===== src/rtl/program_launcher.sv =====
// program_launcher: initiator side of the core run handshake.
// A host go pulse holds req high for REQ_CYCLES clocks, then the block counts
// RUN cycles until the core signals a qualified ack (DONE) or the count reaches
// TIMEOUT_CYCLES (TIMEOUT). The result is held until the next go or abort.
module program_launcher #(
    parameter int REQ_CYCLES     = 2,
    parameter int CNT_W          = 16,
    parameter int TIMEOUT_CYCLES = 50000
) (
    input  logic             clock,
    input  logic             reset_n,
    input  logic             go,
    input  logic             abort,
    input  logic             ack,
    output logic             req,
    output logic             busy,
    output logic             done,
    output logic             timed_out,
    output logic [CNT_W-1:0] cycle_count
);

    localparam int RC_W = (REQ_CYCLES > 1) ? $clog2(REQ_CYCLES) : 1;
    localparam logic [RC_W-1:0]  REQ_LAST    = RC_W'(REQ_CYCLES - 1);
    localparam logic [CNT_W-1:0] TIMEOUT_VAL = CNT_W'(TIMEOUT_CYCLES);

    typedef enum logic [2:0] {
        S_IDLE,
        S_LAUNCH,
        S_RUN,
        S_DONE,
        S_TIMEOUT
    } state_t;

    state_t           state, state_next;
    logic [RC_W-1:0]  req_cnt, req_cnt_next;
    logic [CNT_W-1:0] count_next;
    logic [CNT_W-1:0] count_inc;
    logic             ack_armed, ack_armed_next;

    // Next-state, launch counter, run counter and ack qualification.
    always_comb begin
        // NOTE: every variable gets a default before any branch so no path
        // leaves one unassigned, which would otherwise infer a latch.
        state_next     = state;
        req_cnt_next   = req_cnt;
        count_next     = cycle_count;
        ack_armed_next = ack_armed;
        // Saturating increment; the counter never wraps back to zero.
        count_inc      = (cycle_count == '1) ? cycle_count : cycle_count + CNT_W'(1);

        if (abort) begin
            // Cancel wins over go and ack; the count is left as it stood.
            state_next = S_IDLE;
        end else begin
            unique case (state)
                S_IDLE, S_DONE, S_TIMEOUT: begin
                    if (go) begin
                        state_next     = S_LAUNCH;
                        count_next     = '0;
                        req_cnt_next   = '0;
                        ack_armed_next = 1'b0;
                    end
                end
                S_LAUNCH: begin
                    // ack is not looked at here; the core is still being started.
                    if (req_cnt == REQ_LAST) begin
                        state_next = S_RUN;
                    end else begin
                        req_cnt_next = req_cnt + RC_W'(1);
                    end
                end
                S_RUN: begin
                    count_next = count_inc;
                    // An ack already high when RUN starts is left over from the
                    // previous program; only an ack seen low first is trusted.
                    if (!ack) begin
                        ack_armed_next = 1'b1;
                    end
                    if (ack && ack_armed) begin
                        state_next = S_DONE;
                    end else if (count_inc == TIMEOUT_VAL) begin
                        state_next = S_TIMEOUT;
                    end
                end
                default: state_next = S_IDLE;
            endcase
        end
    end

    // State, internal counters and registered outputs decoded from next state.
    always_ff @(posedge clock or negedge reset_n) begin
        if (!reset_n) begin
            state       <= S_IDLE;
            req_cnt     <= '0;
            ack_armed   <= 1'b0;
            cycle_count <= '0;
            req         <= 1'b0;
            busy        <= 1'b0;
            done        <= 1'b0;
            timed_out   <= 1'b0;
        end else begin
            // NOTE: non-blocking assignments so every flop samples the values
            // from before this edge, independent of statement order.
            state       <= state_next;
            req_cnt     <= req_cnt_next;
            ack_armed   <= ack_armed_next;
            cycle_count <= count_next;
            req         <= (state_next == S_LAUNCH);
            busy        <= (state_next == S_LAUNCH) || (state_next == S_RUN);
            done        <= (state_next == S_DONE);
            timed_out   <= (state_next == S_TIMEOUT);
        end
    end

endmodule


===== config.mk =====
export PLATFORM = ihp-sg13g2
export DESIGN_NAME = program_launcher
export DESIGN_NICKNAME = d
export VERILOG_FILES = /design/src/rtl/program_launcher.sv
export SDC_FILE = /design/constraint.sdc
export NUM_CORES = 1
export LEC_CHECK = 0
export BUFFER_PORTS_ARGS = -buffer_cell sg13g2_buf_2
export CAP_MARGIN = 20
export CORE_MARGIN = 20
export CORE_UTILIZATION = 44
export CTS_BUF_LIST = sg13g2_buf_8 sg13g2_buf_16
export DETAILED_ROUTE_END_ITERATION = 6
export HOLD_SLACK_MARGIN = 0.1
export PLACE_DENSITY = 0.67
export SYNTH_ARGS = -nofsm -noshare
export SYNTH_HDL_FRONTEND = slang
export SYNTH_SLANG_ARGS = --single-unit

===== constraint.sdc =====
create_clock -name clock -period 1.5 [get_ports clock]
set_input_delay 0.3 -clock clock [delete_from_list [all_inputs] [get_ports clock]]
set_output_delay 0.3 -clock clock [all_outputs]
set_load 0.02 [all_outputs]

==> results of run 1 <==
## power groups by stage
stage	sequential [mW]	clock, mW	combinational, mW
6_report	0.989	0.402	0.254
3_3_place_gp	0.996	0	0.246
5_1_grt	0.994	0.432	0.281
4_1_cts	0.989	0.407	0.253
2_1_floorplan	1.02	0	0.130
3_5_place_dp	0.996	0	0.251
## final cells by class
class                   count  area [um^2]  area share (%)
repair buffers             43          361            12.1
multi-input cells         129         1240            41.6
inverters                  15         81.6            2.74
clock buffers               5          118            3.96
flip-flops and latches     24         1180            39.5
## flip-flops by register name (all words and copies together) (netlist names)
| signal | count |
|---|---|
| req_cnt | 1 |
| state | 3 |
| cycle_count | 16 |
| req | 1 |
| ack_armed | 1 |
| done | 1 |
| busy | 1 |
## cell usage after synthesis (all sizes together) (3+ instances only)
cell type / count
o21ai: 25
and4: 3
a22oi: 3
a21o: 5
nand4: 6
dfrbpq: 24
nand2: 12
or2: 3
buf: 7
inv: 15
nor4: 4
nor2: 19
nor3: 5
a21oi: 24
nand3: 4
## through the flow
step	utilization [%]	TNS (ps)	setup WS, ps	instances	hold WS (ps)
finish	54.6	0	103	216	300
global route	54.6	-8.97	-8.96	216	320
CTS	54.3	0	58.8	214	306
detailed placement	52.1	0	78.5	209	283
global placement	52.1	0	70.8	209	276
floorplan	-	0	60.4	175	262
## timing repair
item / CTS / global route
resized for setup: 0 / 2
setup buffers: 0 / 2
endpoints found under the setup margin: 0 / 13
## worst min-delay path, stage by stage, from the launching register on
cell and delay [ps]:
dfrbpq_1 180, a21oi_1 50, nor2_1 30
## metal layers
metal / routed length, um / part of all wire [%] / track usage, %
Metal5: 0 / 0 / 0
Metal3: 2220 / 43 / 8.31
Metal2: 2910 / 56 / 14.3
Metal4: 57 / 1.1 / 0
## worst max path at each step
stage	from	to	slack (ps)
4_1_cts	cycle_count[5]	cycle_count[6]	60
2_1_floorplan	cycle_count[0]	state[2]	60
3_3_place_gp	cycle_count[6]	cycle_count[10]	70
6_report	cycle_count[2]	state[2]	100
5_1_grt	cycle_count[7]	cycle_count[6]	-9
3_5_place_dp	cycle_count[6]	cycle_count[6]	80
## cell families after synthesis
family	Yosys count
mux	1
flops	24
buf+inv	22
compound gates	59
simple gates	69
==> results_dict.tcl, run 1 <==
set metrics [dict create \
    status "finished clean" \
    grt_pass1_wl_um 8470 \
    hold_violations 0 \
    hold_path.class "reg -> reg" \
    path_clk_slew_ps 30 \
    skew_ps 4.21 \
    worstSkewPairLatency_ps 140 \
    slowest_stage "nor4_2" \
    grt_antenna_before_repair 0 \
    path_buf_inv 1 \
    cpPeakStageDelay_ps 270 \
    synth.area.mux_share_pct 0.783 \
    n_fill_cell 316 \
    r2r_end "state[2]" \
    nets 223 \
    syn-instance-count 175 \
    synth_ff_type "dfrbpq_1" \
    clock_path_buffers 2 \
    grt_usage_pct 5.45 \
    slew_headroom_pct 88.3 \
    critPathKind "reg -> reg" \
    drt_first_pass_iters 4 \
    crit_cells 6 \
    ys_ff_latch 24 \
    internal_power_mw 1.30 \
    ys_warn_count 1 \
    place_hpwl_um 3910 \
    fmax_mhz 716 \
    hold_path_end "ack_armed" \
    drt_iter0_drc 99 \
    p_comb_share_pct 15.4 \
    synth_nets 180 \
    io_buffer_count 24 \
    drv_fanout 0 \
    pwr-share-clk_pct 24.4 \
    antennaDiodeCount 0 \
    die_y_um 116 \
    ys_types 27 \
    root_buffer "buf_8" \
    layout_common_cells "buf_2 (27), o21ai_1 (25), a21oi_1 (24), dfrbpq_1 (24), nor2_1 (19)" \
    core_um2 5450 \
    yosysTopAreaCell "dfrbpq_1" \
    r2r_setup_slack_ps 100 \
    period_minus_slack_ps 1400 \
    wl_per_cell_um 24.0 \
    routabilityCongestion 0.519 \
    worst_pin_slew_ps 294 \
    cts_tree "done" \
    numCtsBuffers 5 \
    crit_path_cell_trace "nand4_1 > buf_2 > nor4_2 > mux2_2 > or4_1 > a21oi_1" \
    required_ps 1510 \
    seqPwrFrac_pct 60.1 \
    drt-total-wl_um 5190 \
    finalInstanceArea_um2 2980 \
    placementRows 19 \
    hp-start "ack_armed" \
    power_mw 1.64 \
    synth_compound_area_share_pct 22.3 \
    max_cap_viol_count 0 \
    synth.cell_area_um2 2550 \
    min_period_over_period_pct 93.1 \
    cp_max_fo 8 \
    crit_family "simple AND/OR/NAND/NOR gates" \
    setup.worst_path.end_class "flip-flop" \
    dpl-instance-area_um2 2840 \
    r2r-start "cycle_count[2]" \
    irDropWorstVdd_mv 3.74 \
    num_vias 1402 \
    start_util_pct 46.8 \
    grt_max_degree 9 \
    die_w_um 116 \
    drc_errors 0 \
    synthTopCellsByArea "dfrbpq_1 (46%), o21ai_1 (8.9%), a21oi_1 (8.5%), nor2_1 (5.4%), nand2_1 (3.4%)" \
    cts_sinks 24 \
    avgSynthCellArea_um2 14.6 \
    setup_viol 0 \
    start_kind "flip-flop" \
    p_sw_mw 0.347 \
    drive_above_1_share_pct 16.2 \
    io_pins 25 \
    arrival_ps 1410 \
    layout_commonest_cell "buf_2" \
    synth.top_cell.area_share_pct 46.1 \
    postCtsHoldBufs 0 \
    synth-simple-area-share_pct 25.5 \
    synth_xor_area_share_pct 0 \
    ys_seq_area_share_pct 46.1 \
    hold_path_depth 2 \
    h-tree-depth 2 \
    n_tap_cell 0 \
    vias_per_cell 6.49 \
    grt_pass1_vias 1420 \
    power_density_nw_per_um2 553 \
    die_area_um2 13500 \
    postRouteAntennaNets 0 \
    rr_worst_depth 6 \
    slew_violations 0 \
    overflow 0 \
    synth_comb_area_leader "simple AND/OR/NAND/NOR gates" \
    leakage_nw 166 \
    syn2layout_area_growth_pct 16.7 \
    swShare_pct 21.1 \
]
No activity file was read; power rests on OpenSTA's default activity.
==> run 2, diff against run 1 <==
- ABC_AREA: default -> 1
- CORE_MARGIN: 20 -> default
==> results_dict.tcl, run 2 <==
set metrics [dict create \
    status "complete, but fails checks" \
    violations "negative setup slack" \
    clock_path_buffers 2 \
    dpl-instance-area_um2 2960 \
    setup.worst_path.end_class "flip-flop" \
    drc_errors 0 \
    leakage_nw 137 \
    internal_power_mw 1.21 \
    period_minus_slack_ps 1870 \
    h-tree-depth 2 \
    fmax_mhz 534 \
    path_buf_inv 14 \
    drt-total-wl_um 5820 \
    cts_tree "done" \
    grt_antenna_before_repair 0 \
    nets 292 \
    avgSynthCellArea_um2 13.7 \
    power_density_nw_per_um2 417 \
    wl_metal4_um 342 \
    layout_common_cells "buf_1 (68), inv_1 (31), buf_2 (30)" \
    io_pins 25 \
    multi_input_area_um2 1130 \
    place_hpwl_um 3860 \
    ys_types 20 \
    path_clk_slew_ps 30 \
    root_buffer "buf_8" \
    slew_headroom_pct 83.1 \
    synthTopCellsByArea "dfrbpq_1 (48%), o21ai_1 (9.9%), nand2_1 (9.1%), inv_1 (7.1%), nor2_1 (4.7%)" \
    drt_first_pass_iters 4 \
    irDropWorstVdd_mv 5.75 \
    skew_ps 4.59 \
    slowest_stage "dfrbpq_2" \
    required_ps 1520 \
    crit_path_frequent_cell "buf_1" \
    layout_commonest_cell "buf_1" \
    power_mw 1.46 \
    synthMostInstantiatedCell "inv_1" \
    hold_path.class "in -> reg" \
    grt_pass1_vias 1588 \
    post-route-worst-setup-slack_ps -372 \
    synth_nets 185 \
    synth.top_cell.area_share_pct 47.7 \
    min_period_over_period_pct 125 \
    synthTopCellsByCount "inv_1 (32), nand2_1 (31), o21ai_1 (27)" \
    num_vias 1569 \
    worst_pin_slew_ps 425 \
    grt_max_degree 9 \
    seqCellArea_um2 1180 \
    setup_viol 21 \
    wl_metal2_um 3180 \
    drt_iter0_drc 106 \
    cp_max_fo 2 \
    synth.cell_area_um2 2470 \
    ys_ff_latch 24 \
    slew_violations 0 \
    die_w_um 110 \
    syn2layout_area_growth_pct 42.2 \
    p_comb_share_pct 8.2 \
    die_y_um 110 \
    start_kind "flip-flop" \
    largest_register_ffs 16 \
    cts_sinks 24 \
    yosysTopAreaCell "dfrbpq_1" \
    max_cap_viol_count 0 \
    rsz0062_at_grt "true" \
    start_util_pct 46.1 \
    finalInstanceArea_um2 3510 \
    synth_ff_type "dfrbpq_1" \
    hold_violations 0 \
    drv_fanout 0 \
    grt_pass1_wl_um 9590 \
    place_inst 239 \
    core_um2 5340 \
    drive_above_1_share_pct 22.6 \
    max_flop_register "cycle_count" \
    syn-instance-count 180 \
    p_sw_mw 0.255 \
    swShare_pct 17.5 \
    vias_per_cell 5.45 \
    crit_family "buffers and inverters" \
    largestRegisters "cycle_count x16, state x3" \
    dp_slack_ps -228 \
    io_buffer_count 24 \
    fin_cells 288 \
    routabilityCongestion 0.455 \
    metal3_length_um 2290 \
    cpPeakStageDelay_ps 200 \
    ys_warn_count 1 \
    finalSetupTns_ps -4330 \
    postRouteAntennaNets 0 \
    worstSkewPairLatency_ps 150 \
    n_tap_cell 0 \
    wl_per_cell_um 20.2 \
    crit_path_cell_trace "buf_8 > nand2_2 > nor3_2 > nand3_1 > buf_1 > buf_1 > buf_1 > buf_1 > buf_1 > buf_1 > buf_1 > buf_1 > buf_2 > buf_1 > buf_1 > buf_1 > buf_1 > xnor2_1 > o21ai_1 > o21ai_1" \
    pwr-share-clk_pct 28.7 \
    grt_usage_pct 7.08 \
    antennaDiodeCount 0 \
    arrival_ps 1890 \
    ys_seq_area_share_pct 47.7 \
    overflow 0 \
    placementRows 19 \
    critPathKind "reg -> reg" \
    seqPwrFrac_pct 63.1 \
    n_fill_cell 275 \
    numCtsBuffers 5 \
    die_area_um2 12100 \
]
run 2: cell types whose count changed after synthesis, sizes merged, moves of 3 or more:
cell   change
a21o       -5
a21oi     -20
buf        -4
inv       +17
nand2     +22
nand3      +7
nand4      -3
nor4       -4
or2        -3
xnor2      +4
run 2: power groups by stage:
stage                     Sequential, mW  Combinational (mW)  Clock, mW
after floorplan                    0.935              0.0596          0
after CTS                          0.922               0.120      0.430
after global routing               0.924               0.135      0.452
final                              0.922               0.120      0.420
after detailed placement           0.930               0.113          0
after global placement             0.929               0.109          0
run 2: final cells by class:
class,count,share of cell area [%]
Clock buffer,5,3.36
Inverter,32,5.17
Multi-Input combinational cell,121,32.1
Sequential cell,24,33.7
Timing Repair Buffer,103,25.2
Clock inverter,3,0.466
run 2: worst paths after layout:
check	to	start	depth (start not counted)	slack, ps
max reg2reg	cycle_count[6]	cycle_count[1]	20	-370
max in group asynchronous	cycle_count[4]	reset_n	2	760
min reg2reg	ack_armed	ack_armed	2	300
min in group asynchronous	cycle_count[15]	reset_n	1	400
max	cycle_count[6]	cycle_count[1]	20	-370
min	state[2]	abort	2	300
run 2: kinds of logic (layout without fill, tap and decap cells):
family                    after synthesis  count (layout)  share of synthesized area, %
AOI/OAI and AO/OA                      35              35                          13.3
and+or+nand+nor                        82              82                          28.7
xor gates and xnor gates                4               4                          2.35
DFF                                    24              24                          47.7
buffers and inverters                  35             143                          7.95
run 2: through the flow:
stage	util, %	hold WS [ps]
after floorplan	-	268
after global placement	55.4	281
after detailed placement	55.4	285
after CTS	65.4	289
after global routing	65.6	300
final	65.6	300
run 2: timing repair:
item                                    4_1_cts  5_1_grt
setup buffers                                45        4
hold buffers                                  0        0
pin swaps                                    12        5
endpoints found under the setup margin       19       21
hold endpoints to repair                      0        0
gates cloned                                  0        0
gates resized for setup                      22        5
run 2: per-layer routing:
metal,vias to the layer above,GRT usage [%],part of all wire (%)
Metal2,696,20.0,55
Metal1,814,-,-
Metal4,0,0.480,5.9
Metal5,-,0,0
Metal3,59,9.35,39
